==> src/rtl/dp_ram_param.sv <==
`default_nettype none
// ============================================================================
// Module   : dp_ram_param
// Purpose  : Single-clock simple dual-port RAM (one write port, one read
//            port) with a self-clearing sweep, configurable read latency
//            and configurable same-address read-during-write behaviour.
//
// Ports    :
//   clk        in   1       single clock, all state changes on rising edge
//   rst        in   1       asynchronous active-high reset
//   din        in   DATA_W  write data
//   wr_addr    in   ADDR_W  write address
//   we         in   1       write enable
//   re         in   1       read enable
//   re_addr    in   ADDR_W  read address
//   clr        in   1       request to zero the whole array
//   d_out      out  DATA_W  read data (holds when rd_valid = 0)
//   rd_valid   out  1       d_out carries data of a read RD_LAT cycles old
//   busy       out  1       clear sweep in progress, requests ignored
//   collision  out  1       accepted read and write hit the same address,
//                           aligned with that read's rd_valid
//
// Parameters:
//   DATA_W    data word width
//   ADDR_W    address width, DEPTH = 2**ADDR_W
//   RD_LAT    read latency, 1 or 2 (any value other than 1 builds latency 2)
//   RDW_MODE  0 = read-old, 1 = write-first on same-address collisions
//
// Revision : 1.0  initial release
// ============================================================================
module dp_ram_param #(
  parameter int DATA_W   = 8,
  parameter int ADDR_W   = 4,
  parameter int RD_LAT   = 1,
  parameter int RDW_MODE = 0
) (
  input  logic              clk,
  input  logic              rst,
  input  logic [DATA_W-1:0] din,
  input  logic [ADDR_W-1:0] wr_addr,
  input  logic              we,
  input  logic              re,
  input  logic [ADDR_W-1:0] re_addr,
  input  logic              clr,
  output logic [DATA_W-1:0] d_out,
  output logic              rd_valid,
  output logic              busy,
  output logic              collision
);

  localparam int DEPTH = 2 ** ADDR_W;

  typedef enum logic [0:0] {
    CLEAR = 1'b0,
    READY = 1'b1
  } state_t;

  state_t            state;
  logic [ADDR_W-1:0] clr_cnt;

  // Storage array: deliberately has no reset; the sweep zeroes it.
  logic [DATA_W-1:0] mem [DEPTH];

  // Request qualification. Nothing is accepted during the sweep. A write
  // coinciding with a clear request is dropped, but a read on that edge is
  // still accepted and completes with the pre-clear contents.
  logic              rd_acc;
  logic              wr_acc;
  logic              same_addr;
  logic [DATA_W-1:0] rd_data;

  assign rd_acc    = (state == READY) && re;
  assign wr_acc    = (state == READY) && we && !clr;
  assign same_addr = rd_acc && wr_acc && (re_addr == wr_addr);

  // --------------------------------------------------------------------------
  // Control FSM: CLEAR sweeps every address once, READY serves requests.
  // --------------------------------------------------------------------------
  always_ff @(posedge clk or posedge rst) begin
    if (rst) begin
      state   <= CLEAR;
      clr_cnt <= '0;
      busy    <= 1'b1;
    end else begin
      case (state)
        CLEAR: begin
          if (clr) begin
            // Restart the sweep from address 0.
            clr_cnt <= '0;
          end else if (clr_cnt == ADDR_W'(DEPTH - 1)) begin
            // Last address is zeroed on this edge.
            state   <= READY;
            busy    <= 1'b0;
            clr_cnt <= '0;
          end else begin
            clr_cnt <= clr_cnt + ADDR_W'(1);
          end
        end
        READY: begin
          if (clr) begin
            state   <= CLEAR;
            busy    <= 1'b1;
            clr_cnt <= '0;
          end
        end
        default: begin
          state   <= CLEAR;
          busy    <= 1'b1;
          clr_cnt <= '0;
        end
      endcase
    end
  end

  // --------------------------------------------------------------------------
  // Single write port shared between the sweep and user writes. The two
  // never compete because user writes are only accepted in READY.
  // --------------------------------------------------------------------------
  logic              mem_we;
  logic [ADDR_W-1:0] mem_waddr;
  logic [DATA_W-1:0] mem_wdata;

  always_comb begin
    mem_we    = 1'b0;
    mem_waddr = wr_addr;
    mem_wdata = din;
    if (state == CLEAR) begin
      mem_we    = 1'b1;
      mem_waddr = clr_cnt;
      mem_wdata = '0;
    end else if (wr_acc) begin
      mem_we    = 1'b1;
    end
  end

  always_ff @(posedge clk) begin
    if (mem_we) begin
      mem[mem_waddr] <= mem_wdata;
    end
  end

  // --------------------------------------------------------------------------
  // Read-during-write selection. The array read is the pre-edge content, so
  // read-old needs nothing extra; write-first forwards din on a hit.
  // --------------------------------------------------------------------------
  generate
    if (RDW_MODE != 0) begin : g_rdw_write_first
      assign rd_data = same_addr ? din : mem[re_addr];
    end else begin : g_rdw_read_old
      assign rd_data = mem[re_addr];
    end
  endgenerate

  // --------------------------------------------------------------------------
  // Read output path. d_out only loads with a valid read so it holds its
  // last value otherwise; collision travels alongside its read.
  // --------------------------------------------------------------------------
  generate
    if (RD_LAT == 1) begin : g_lat1
      always_ff @(posedge clk or posedge rst) begin
        if (rst) begin
          d_out     <= '0;
          rd_valid  <= 1'b0;
          collision <= 1'b0;
        end else begin
          rd_valid  <= rd_acc;
          collision <= same_addr;
          if (rd_acc) begin
            d_out <= rd_data;
          end
        end
      end
    end else begin : g_lat2
      logic [DATA_W-1:0] pipe_data;
      logic              pipe_valid;
      logic              pipe_coll;

      always_ff @(posedge clk or posedge rst) begin
        if (rst) begin
          pipe_data  <= '0;
          pipe_valid <= 1'b0;
          pipe_coll  <= 1'b0;
          d_out      <= '0;
          rd_valid   <= 1'b0;
          collision  <= 1'b0;
        end else begin
          // Stage 1: array sampled at the accept edge.
          pipe_valid <= rd_acc;
          pipe_coll  <= same_addr;
          if (rd_acc) begin
            pipe_data <= rd_data;
          end
          // Stage 2: presented one edge later.
          rd_valid  <= pipe_valid;
          collision <= pipe_coll;
          if (pipe_valid) begin
            d_out <= pipe_data;
          end
        end
      end
    end
  endgenerate

endmodule
`default_nettype wire

==> config.mk <==
export PLATFORM = asap7
export DESIGN_NAME = dp_ram_param
export DESIGN_NICKNAME = d
export VERILOG_FILES = /design/src/rtl/dp_ram_param.sv
export SDC_FILE = /design/constraint.sdc
export NUM_CORES = 1
export LEC_CHECK = 0
export BUFFER_PORTS_ARGS = -buffer_cell BUFx2_ASAP7_75t_R
export CAP_MARGIN = 20
export CELL_PAD_IN_SITES_DETAIL_PLACEMENT = 1
export CELL_PAD_IN_SITES_GLOBAL_PLACEMENT = 1
export CORE_UTILIZATION = 35
export CORNER = TC
export CTS_CLUSTER_DIAMETER = 20
export DETAILED_ROUTE_END_ITERATION = 8
export PLACE_DENSITY_LB_ADDON = 0.2
export SLEW_MARGIN = 20
export SYNTH_ARGS = -nofsm -noshare
export SYNTH_HDL_FRONTEND = slang
export SYNTH_SLANG_ARGS = --single-unit
export TNS_END_PERCENT = 20
==> constraint.sdc <==
# times in ps, capacitances in fF
create_clock -name clk -period 360 [get_ports clk]
set_input_delay 36 -clock clk [delete_from_list [all_inputs] [get_ports clk]]
set_output_delay 36 -clock clk [all_outputs]
set_load 5 [all_outputs]
==> run summary, run 1 <==
status -> completed
Cell variety after synth -> 35
I/O pin count -> 32
DRT iter0 DRCs -> 192
Seq. cell area -> 43.4 um^2
clock latency on the worst-skew pair -> 86 ps
Slew Limit Headroom -> 0.543
largest net degree at the start of global routing -> 60
hold path depth -> 4
Clock Sinks -> 144
start of the worst register-to-register path -> state$_DFF_PP0_
fin. max-slew vios -> 0
net count reported at finish -> 843
Period minus WS final -> 342 ps
M4 WL -> 151 um
setup ws final -> 17.8 ps
R2R Path End -> mem[4][1]$_DFFE_PP_
Worst-Margin Slew -> 146 ps
antenna-violating nets left -> 0
Internal Pwr Total -> 1.03 mW
leakage power total -> 99.9 nW
CTS Root Buffer Type -> BUFx4
aggregate global routing overflow -> 0
IO buf count -> 31
Synth Register Bits -> 144
switching share of total power -> 0.251
Comb pwr share -> 0.151
mapped cell area -> 102 um^2
share of post-route cells with drive strength above 1 -> 0.308
Final Cycle Share -> 0.951
Pre-antenna DRT Iters -> 4
Max H-tree Level -> 4
Hold WS -> 5.11 ps
synth-to-layout area growth -> 10.4%
global-route wire length before repair -> 3.85 mm
dpl hpwl -> 1.81 mm
Routed WL -> 2.52 mm
antenna diode instance count -> 0
M3 WL -> 1.22 mm
setup TNS -> 0 ps
Die Height -> 19.1 um
CP endpoint kind -> flip-flop
most common cell after layout, fill and taps aside -> DFFHQNx1
Initial Utilization -> 0.353
die area -> 365 um^2
Final setup violation count -> 0
Gate Count Post-Synth -> 791
detailed-route DRC error count -> 0
fraction of registers with async set/reset -> 0.111
CP top delay family -> buffers and inverters
WP buf/inv -> 3
syn avg cell area -> 0.129 um^2
Num CTS Buffers -> 17
Die W -> 19.1 um
fill count -> 1702
worst min-delay path startpoint -> clr
clock skew -> 6.67 ps
Worst setup SP type -> flip-flop
sequential share of the synthesized area -> 0.424
wire length per cell -> 2.62 um
worst endpoint required time -> 431 ps
PwrDens -> 12200 nW/um^2
CP Cell Sequence -> INVx1 > BUFx3 > AND2x2 > AOI211x1 > BUFx3 > NAND2x1 > AO21x2
number of global-route vias before repair -> 6840
Synth Warn # -> 1
reg2reg path depth -> 7
Critical Path Stages -> 7
Vias/cell -> 7.46
most frequently used flop master after synthesis -> DFFHQNx1
RSZ-0062 raised after global routing -> no
most frequent cells in the layout -> 128 x DFFHQNx1, 122 x NAND2x1, 70 x INVx1
slowest cell on the critical path -> DFFASRHQNx1
max_cap viols -> 0
clock power share -> 0.413
fmax -> 2920 MHz
dpl ws -> 21.1 ps
crit path kind -> reg2reg
Reg power frac -> 0.436
Clk pin slew, worst setup/hold paths -> 15 ps
worst vdd ir -> 4120 uV
M2 WL -> 1.10 mm
Post-CTS Setup Repair Bufs -> 0
final hold violation count -> 0
CTS tree -> done
footprint of the multi-input gates -> 51.1 um^2
Vias -> 7172
HP Class -> in2reg
most frequent CP cell -> BUFx3
flop2flop setup slack -> 18 ps
CTS Buffer Depth -> 2
Placeable Area -> 290 um^2
Hold EP -> state$_DFF_PP0_
RD Place Congestion -> 0.548
Cell Rows -> 63
Switch Pwr -> 347 uW
Max FO, Critical Path -> 36
GRT Util Overall -> 0.0864
Max stage delay on crit path -> 62 ps
WP data arrival -> 413 ps
## synthesized netlist by cell type, drive strengths merged (2+ instances only)
library cell,n,area (um^2)
AOI21,17,1.98
AND2,21,1.84
AND3,34,2.97
OR3,23,2.01
AND4,2,0.204
OR4,17,1.75
AO222,8,1.40
OAI21,14,1.63
OR2,8,0.700
INV,73,3.24
OA21,68,6.94
AOI22,4,0.583
OA211,38,4.43
DFFASRHQN,16,6.07
NOR2,48,4.20
BUF,57,4.59
AO211,2,0.467
AND5,2,0.233
AO21,70,6.33
AO33,2,0.292
AO32,2,0.233
NAND2,122,10.7
XNOR2,5,0.802
AO221,6,0.875
DFFHQN,128,37.3
## logic make-up (layout without fill, tap and decap cells)
group,count (synthesis),after routing,synth area share
XOR/XNOR,5,5,0.00784
flip-flops,144,144,0.424
AND/OR/NAND/NOR,277,277,0.240
buffers and inverters,130,159,0.0765
other,1,16,0.000427
AO/OA/AOI/OAI,234,234,0.251
## worst min-delay path: cells and delay by family
| family | cells | cell delay [ps] |
|---|---|---|
| AO/OA/AOI/OAI | 1 | 9 |
| buffers and inverters | 3 | 58 |
## what timing repair did
action / in CTS / in global routing
setup endpoints to repair: 0 / 0
gates resized for setup: 0 / 0
endpoints found under the hold margin: 22 / 0
hold buffers: 7 / 0
## sequential cells by signal (all words and copies together), names as in the netlist
register	count
clr_cnt	4
busy	1
d_out	8
rd_valid	1
mem	128
state	1
collision	1
## worst max path at each step
stage,startpoint,to
final,state$_DFF_PP0_,mem[4][1]$_DFFE_PP_
after detailed placement,state$_DFF_PP0_,mem[4][1]$_DFFE_PP_
after global routing,state$_DFF_PP0_,mem[4][2]$_DFFE_PP_
after floorplan,state$_DFF_PP0_,mem[6][7]$_DFFE_PP_
after CTS,state$_DFF_PP0_,mem[4][1]$_DFFE_PP_
after global placement,state$_DFF_PP0_,mem[4][1]$_DFFE_PP_
## final cells by class
cell class | instances | share of cell area
inverters | 73 | 0.0286
well taps | 126 | 0.0325
clock buffers | 27 | 0.0542
multi-input cells | 516 | 0.452
tie cells | 16 | 0.00619
clock inverters | 5 | 0.00452
flip-flops and latches | 144 | 0.384
repair buffers | 54 | 0.0381
## per-layer routing
layer / share of wire / up-vias / GRT usage
M1: - / 2727 / -
M2: 0.44 / 4107 / 0.205
M3: 0.49 / 297 / 0.173
M4: 0.060 / 41 / 0.0207
M5: 0.017 / 0 / 0.0201
M6: 0 / 0 / 0
M7: 0 / - / 0
## through the flow
stage               total power, mW  instance area (um^2)  utilization  cells
floorplan                     0.790                   103            -    806
global placement              0.819                   106        0.365    922
detailed placement            0.824                   106        0.365    922
CTS                            1.39                   113        0.389    961
global route                   1.41                   113        0.389    961
finish                         1.38                   113        0.389    961
## power by group through the flow
| stage | clock [mW] | sequential, mW | combinational, mW |
|---|---|---|---|
| 6_report | 0.570 | 0.601 | 0.208 |
| 2_1_floorplan | 0 | 0.611 | 0.179 |
| 3_5_place_dp | 0 | 0.616 | 0.207 |
| 4_1_cts | 0.574 | 0.602 | 0.209 |
| 3_3_place_gp | 0 | 0.615 | 0.205 |
| 5_1_grt | 0.588 | 0.605 | 0.219 |
No activity file was read; power rests on OpenSTA's default activity.
==> inputs of run 2 (changes only) <==
--- a/config.mk
+++ b/config.mk
@@ -9,11 +9,13 @@
 export CAP_MARGIN = 20
 export CELL_PAD_IN_SITES_DETAIL_PLACEMENT = 1
 export CELL_PAD_IN_SITES_GLOBAL_PLACEMENT = 1
-export CORE_UTILIZATION = 35
+export CORE_UTILIZATION = 50
 export CORNER = TC
 export CTS_CLUSTER_DIAMETER = 20
 export DETAILED_ROUTE_END_ITERATION = 8
+export MAX_ROUTING_LAYER = M5
 export PLACE_DENSITY_LB_ADDON = 0.2
+export RECOVER_POWER = 50
 export SLEW_MARGIN = 20
 export SYNTH_ARGS = -nofsm -noshare
 export SYNTH_HDL_FRONTEND = slang
==> run summary, run 2 (synthesized netlist as in run 1, its figures left out) <==
CP endpoint kind -> flip-flop
dpl ws -> 49.2 ps (+28.1 ps)
RD Place Congestion -> 0.638 (+16%)
Period minus WS final -> 323 ps (-19.6 ps)
R2R Path End -> mem[1][2]$_DFFE_PP_
net count reported at finish -> 845 (+0.24%)
max_cap viols -> 0 (unchanged)
aggregate global routing overflow -> 0 (unchanged)
flop2flop setup slack -> 37 ps (+20 ps)
Max FO, Critical Path -> 17 (-53%)
Routed WL -> 2.36 mm (-6.2%)
clock skew -> 7.58 ps (+0.907 ps)
Clock Sinks -> 144 (unchanged)
Num CTS Buffers -> 17 (unchanged)
antenna diode instance count -> 0 (unchanged)
IO buf count -> 31 (unchanged)
Placeable Area -> 200 um^2 (-31%)
CTS Buffer Depth -> 2 (unchanged)
detailed-route DRC error count -> 0 (unchanged)
final hold violation count -> 0 (unchanged)
Regs by FF count -> mem x128, d_out x8, clr_cnt x4
Worst setup SP type -> flip-flop
Final setup violation count -> 0 (unchanged)
I/O pin count -> 32 (unchanged)
Worst-Margin Slew -> 153 ps (+6.66 ps)
M3 WL -> 1.16 mm (-5.1%)
HP Class -> in2async
fin. max-slew vios -> 0 (unchanged)
M2 WL -> 978 um (-11%)
fmax -> 3100 MHz (+6.1%)
largest net degree at the start of global routing -> 37 (-38%)
global-route wire length before repair -> 3.64 mm (-5.5%)
M4 WL -> 185 um (+23%)
clock latency on the worst-skew pair -> 87 ps (about the same)
max reg flops -> 128 (unchanged)
CTS tree -> done
Pre-antenna DRT Iters -> 4 (unchanged)
leakage power total -> 98.1 nW (-1.7%)
CTS Root Buffer Type -> BUFx4
Vias/cell -> 7.67 (+2.7%)
most common cell after layout, fill and taps aside -> DFFHQNx1
most frequent cells in the layout -> 128 x DFFHQNx1, 122 x NAND2x1, 70 x INVx1
wire length per cell -> 2.51 um (-4.2%)
Cell Rows -> 52 (-17%)
reg2reg path depth -> 7 (unchanged)
Die W -> 16.3 um (-15%)
Initial Utilization -> 0.511 (+0.159)
PwrDens -> 11600 nW/um^2 (-5.2%)
Slew Limit Headroom -> 0.522 (-0.0208)
DRT iter0 DRCs -> 251 (+31%)
dpl hpwl -> 1.66 mm (-8.0%)
antenna-violating nets left -> 0 (unchanged)
Final Cycle Share -> 0.896 (-0.0545)
synth-to-layout area growth -> 9.35%
share of post-route cells with drive strength above 1 -> 0.309 (+0.00165)
Vias -> 7215 (+0.60%)
RSZ-0062 raised after global routing -> no
Reg with most FFs -> mem
worst endpoint required time -> 436 ps (+6 ps)
Hold WS -> 2.61 ps (-2.50 ps)
Die Height -> 16.3 um (-15%)
number of global-route vias before repair -> 6763 (-1.1%)
start of the worst register-to-register path -> state$_DFF_PP0_
GRT Util Overall -> 0.143 (+0.0567)
setup ws final -> 37.4 ps (+19.6 ps)
die area -> 266 um^2 (-27%)
worst vdd ir -> 3470 uV (-16%)
WP data arrival -> 399 ps (-14 ps)
setup TNS -> 0 ps (unchanged)
status -> completed
crit path kind -> reg2reg
Clk pin slew, worst setup/hold paths -> 16 ps (about the same)
Max H-tree Level -> 4 (unchanged)
[run 2: cell count changes in the layout (fill, tap and decap cells not counted)]
cell,before,now
BUFx10,20,16
BUFx2,38,43
BUFx24,4,2
BUFx3,15,8
BUFx6f,2,5
CKINVDCx5p33,0,2
INVx3,1,5
INVx5,2,3
[run 2: final cells by class]
type                    instances  area [um^2]
inverters                      73         3.24
clock inverters                12         1.55
tie cells                      16        0.700
repair buffers                 56         4.56
fillers                      1372         88.3
flip-flops and latches        144         43.4
well taps                     104         3.03
multi-input cells             516         51.1
clock buffers                  20         4.36
[run 2: what timing repair did]
item | CTS | global route
hold buffers | 8 | 0
gates resized for setup | 0 | 0
hold endpoints to repair | 23 | 0
setup buffers | 0 | 0
[run 2: where the power goes]
| part | switching, mW | internal (mW) | leakage, nW |
|---|---|---|---|
| Sequential | 0.0445 | 0.556 | 31.1 |
| Combinational | 0.0995 | 0.109 | 59.1 |
| Clock | 0.212 | 0.273 | 7.96 |
| Total | 0.356 | 0.938 | 98.1 |
[run 2: worst max-delay path: stages (launching register included)]
cell and delay, ps:
DFFASRHQNx1 62, BUFx2 41, OR2x2 31, OA31x2 34
OR3x1 39, BUFx3 35, NOR2x1 50, OAI21x1 18
[run 2: worst max-delay path by stage]
stage	from	end	slack, ps	cells after the start
after floorplan	state$_DFF_PP0_	mem[6][7]$_DFFE_PP_	65	6
after global placement	state$_DFF_PP0_	d_out[5]$_DFFE_PP0P_	58	7
after detailed placement	state$_DFF_PP0_	mem[15][7]$_DFFE_PP_	49	5
after CTS	state$_DFF_PP0_	d_out[5]$_DFFE_PP0P_	44	7
after global routing	state$_DFF_PP0_	mem[1][2]$_DFFE_PP_	30	7
final	state$_DFF_PP0_	mem[1][2]$_DFFE_PP_	37	7
[run 2: through the flow]
stage	util	cells	total power, mW	cell area (um^2)
4_1_cts	0.559	941	1.30	112
2_1_floorplan	-	806	0.790	103
5_1_grt	0.559	941	1.32	112
6_report	0.559	941	1.29	112
3_5_place_dp	0.527	901	0.823	105
3_3_place_gp	0.527	901	0.818	105
[run 2: metal layers]
layer / share of wire / track usage / vias up
M7: 0 / - / -
M6: 0 / - / 0
M5: 0.015 / 0.0200 / 0
M4: 0.078 / 0.0231 / 35
M3: 0.49 / 0.222 / 353
M2: 0.41 / 0.269 / 4096
M1: - / - / 2731
==> inputs of run 3 (changes only) <==
--- a/config.mk
+++ b/config.mk
@@ -9,7 +9,7 @@
 export CAP_MARGIN = 20
 export CELL_PAD_IN_SITES_DETAIL_PLACEMENT = 1
 export CELL_PAD_IN_SITES_GLOBAL_PLACEMENT = 1
-export CORE_UTILIZATION = 50
+export CORE_UTILIZATION = 45
 export CORNER = TC
 export CTS_CLUSTER_DIAMETER = 20
 export DETAILED_ROUTE_END_ITERATION = 8
==> constraint.sdc (replaced) <==
# times in ps, capacitances in fF
create_clock -name clk -period 265 [get_ports clk]
set_input_delay 26.5 -clock clk [delete_from_list [all_inputs] [get_ports clk]]
set_output_delay 26.5 -clock clk [all_outputs]
set_load 5 [all_outputs]
==> run summary, run 3 (synthesized netlist as in run 1, its figures left out) <==
RD Place Congestion -> 0.625 (-2.0%)
Layout Cells excl Fill -> 1012 (+7.5%)
Die W -> 17.1 um (+4.7%)
Clk pin slew, worst setup/hold paths -> 17 ps (about the same)
R2R Path End -> mem[11][0]$_DFFE_PP_
number of global-route vias before repair -> 7151 (+5.7%)
Final setup violation count -> 129 (+129)
net count reported at finish -> 910 (+7.7%)
fin. max-slew vios -> 0 (unchanged)
Vias -> 7413 (+2.7%)
clock skew -> 5.92 ps (-1.66 ps)
Reg with most FFs -> mem
Seq. cell area -> 43.4 um^2 (unchanged)
max reg flops -> 128 (unchanged)
hold path depth -> 4
Worst setup SP type -> flip-flop
CP Cell Sequence -> BUFx6f > OR2x2 > OA31x2 > BUFx6f > AO221x1 > BUFx6f > BUFx3 > OA21x2
antenna-violating nets left -> 0 (unchanged)
failing checks -> negative setup slack
Final Cycle Share -> 1.10 (+0.208)
Vias/cell -> 7.33 (-4.5%)
worst min-delay path startpoint -> re
share of post-route cells with drive strength above 1 -> 0.373 (+0.0631)
Max FO, Critical Path -> 15 (-2)
crit path kind -> reg2reg
leakage power total -> 114 nW (+17%)
Num CTS Buffers -> 17 (unchanged)
Cell Rows -> 55 (+5.8%)
global-route wire length before repair -> 3.82 mm (+5.1%)
dpl hpwl -> 1.82 mm (+9.5%)
fmax -> 3420 MHz (+10%)
status -> finished with violations
Clock Sinks -> 144 (unchanged)
Die Height -> 17.1 um (+4.7%)
placed insts -> 962 (+6.8%)
flop2flop setup slack -> -28 ps (-65 ps)
total power -> 1.75 mW (+36%)
Hold EP -> rd_valid$_DFF_PP0_
I/O pin count -> 32 (unchanged)
Max H-tree Level -> 4 (unchanged)
aggregate global routing overflow -> 0 (unchanged)
IO buf count -> 31 (unchanged)
clock latency on the worst-skew pair -> 84 ps (-3 ps)
max_cap viols -> 0 (unchanged)
CP endpoint kind -> flip-flop
Placeable Area -> 223 um^2 (+11%)
worst endpoint required time -> 342 ps (-94 ps)
worst vdd ir -> 4900 uV (+41%)
footprint of the multi-input gates -> 51.7 um^2 (+1.3%)
WP data arrival -> 370 ps (-29 ps)
wire length per cell -> 2.43 um (-3.2%)
HP Class -> in2reg
CTS Root Buffer Type -> BUFx4
setup ws final -> -27.5 ps (-64.9 ps)
Pre-antenna DRT Iters -> 4 (unchanged)
RSZ-0062 raised after global routing -> yes
final hold violation count -> 0 (unchanged)
Regs by FF count -> mem x128, d_out x8, clr_cnt x4
fill count -> 1500 (+9.3%)
dpl ws -> -25.0 ps (-74.1 ps)
Worst-Margin Slew -> 161 ps (+8.15 ps)
start of the worst register-to-register path -> state$_DFF_PP0_
Routed WL -> 2.46 mm (+4.1%)
most common cell after layout, fill and taps aside -> DFFHQNx1
antenna diode instance count -> 0 (unchanged)
reg2reg path depth -> 8 (+1)
DRT iter0 DRCs -> 139 (-45%)
CTS tree -> done
most frequent cells in the layout -> 128 x DFFHQNx1, 111 x NAND2x1, 70 x INVx1
most frequent CP cell -> BUFx6f
Period minus WS final -> 293 ps (-30.1 ps)
largest net degree at the start of global routing -> 32 (-14%)
slowest cell on the critical path -> DFFASRHQNx1
Slew Limit Headroom -> 0.496 (-0.0255)
Hold WS -> 4.20 ps (+1.59 ps)
detailed-route DRC error count -> 0 (unchanged)
GRT Util Overall -> 0.138 (-0.00480)
synth-to-layout area growth -> 16.6%
PwrDens -> 14700 nW/um^2 (+27%)
die area -> 292 um^2 (+9.7%)
Max stage delay on crit path -> 65 ps (+4 ps)
CTS Buffer Depth -> 2 (unchanged)
Initial Utilization -> 0.459 (-0.0522)
run 3: layer usage:
layer	track usage	wire length (um)	share of wire	vias to the layer above
M7	-	0	0	-
M6	-	0	0	0
M5	0.0222	40	0.016	0
M4	0.0192	132	0.054	46
M3	0.223	1250	0.51	289
M2	0.251	1040	0.42	4217
M1	-	-	-	2861
run 3: final cells by class:
| cell class | count | area share |
|---|---|---|
| Clock buffer | 26 | 0.0398 |
| Clock inverter | 6 | 0.00428 |
| Inverter | 73 | 0.0271 |
| Multi-Input combinational cell | 516 | 0.434 |
| Sequential cell | 144 | 0.364 |
| Tap cell | 110 | 0.0269 |
| Tie cell | 16 | 0.00587 |
| Timing Repair Buffer | 121 | 0.0986 |
run 3: critical path, delay by kind of cell, from the launching register on:
kind	cells	cell delay, ps
AOI/OAI and AO/OA	3	88
buffers and inverters	4	100
DFF	1	65
and+or+nand+nor	1	25
run 3: repair_timing:
item,4_1_cts,5_1_grt
gates cloned,2,0
hold endpoints to repair,29,1
setup endpoints to repair,128,134
pin swaps,5,5
setup buffers,3,0
hold buffers,12,1
gates resized for setup,10,2
run 3: where the power goes:
| part | switching [mW] | internal, mW | total [mW] |
|---|---|---|---|
| Sequential | 0.0612 | 0.757 | 0.819 |
| Combinational | 0.141 | 0.164 | 0.305 |
| Clock | 0.258 | 0.372 | 0.631 |
| Total | 0.460 | 1.29 | 1.75 |
run 3: worst max path at each step:
| stage | start | to | slack [ps] | depth (start not counted) |
|---|---|---|---|---|
| floorplan | state$_DFF_PP0_ | mem[6][7]$_DFFE_PP_ | -30 | 6 |
| global placement | state$_DFF_PP0_ | mem[1][3]$_DFFE_PP_ | -22 | 7 |
| detailed placement | state$_DFF_PP0_ | mem[1][2]$_DFFE_PP_ | -25 | 7 |
| CTS | state$_DFF_PP0_ | mem[11][6]$_DFFE_PP_ | -24 | 8 |
| global route | state$_DFF_PP0_ | mem[11][6]$_DFFE_PP_ | -33 | 8 |
| finish | state$_DFF_PP0_ | mem[11][0]$_DFFE_PP_ | -28 | 8 |
run 3: metrics by stage:
step | instance area (um^2) | setup TNS, ps | util
after detailed placement | 112 | -1819 | 0.503
after floorplan | 105 | -1113 | -
after global placement | 112 | -1458 | 0.503
after CTS | 119 | -1596 | 0.534
final | 119 | -1814 | 0.535
after global routing | 119 | -2739 | 0.535
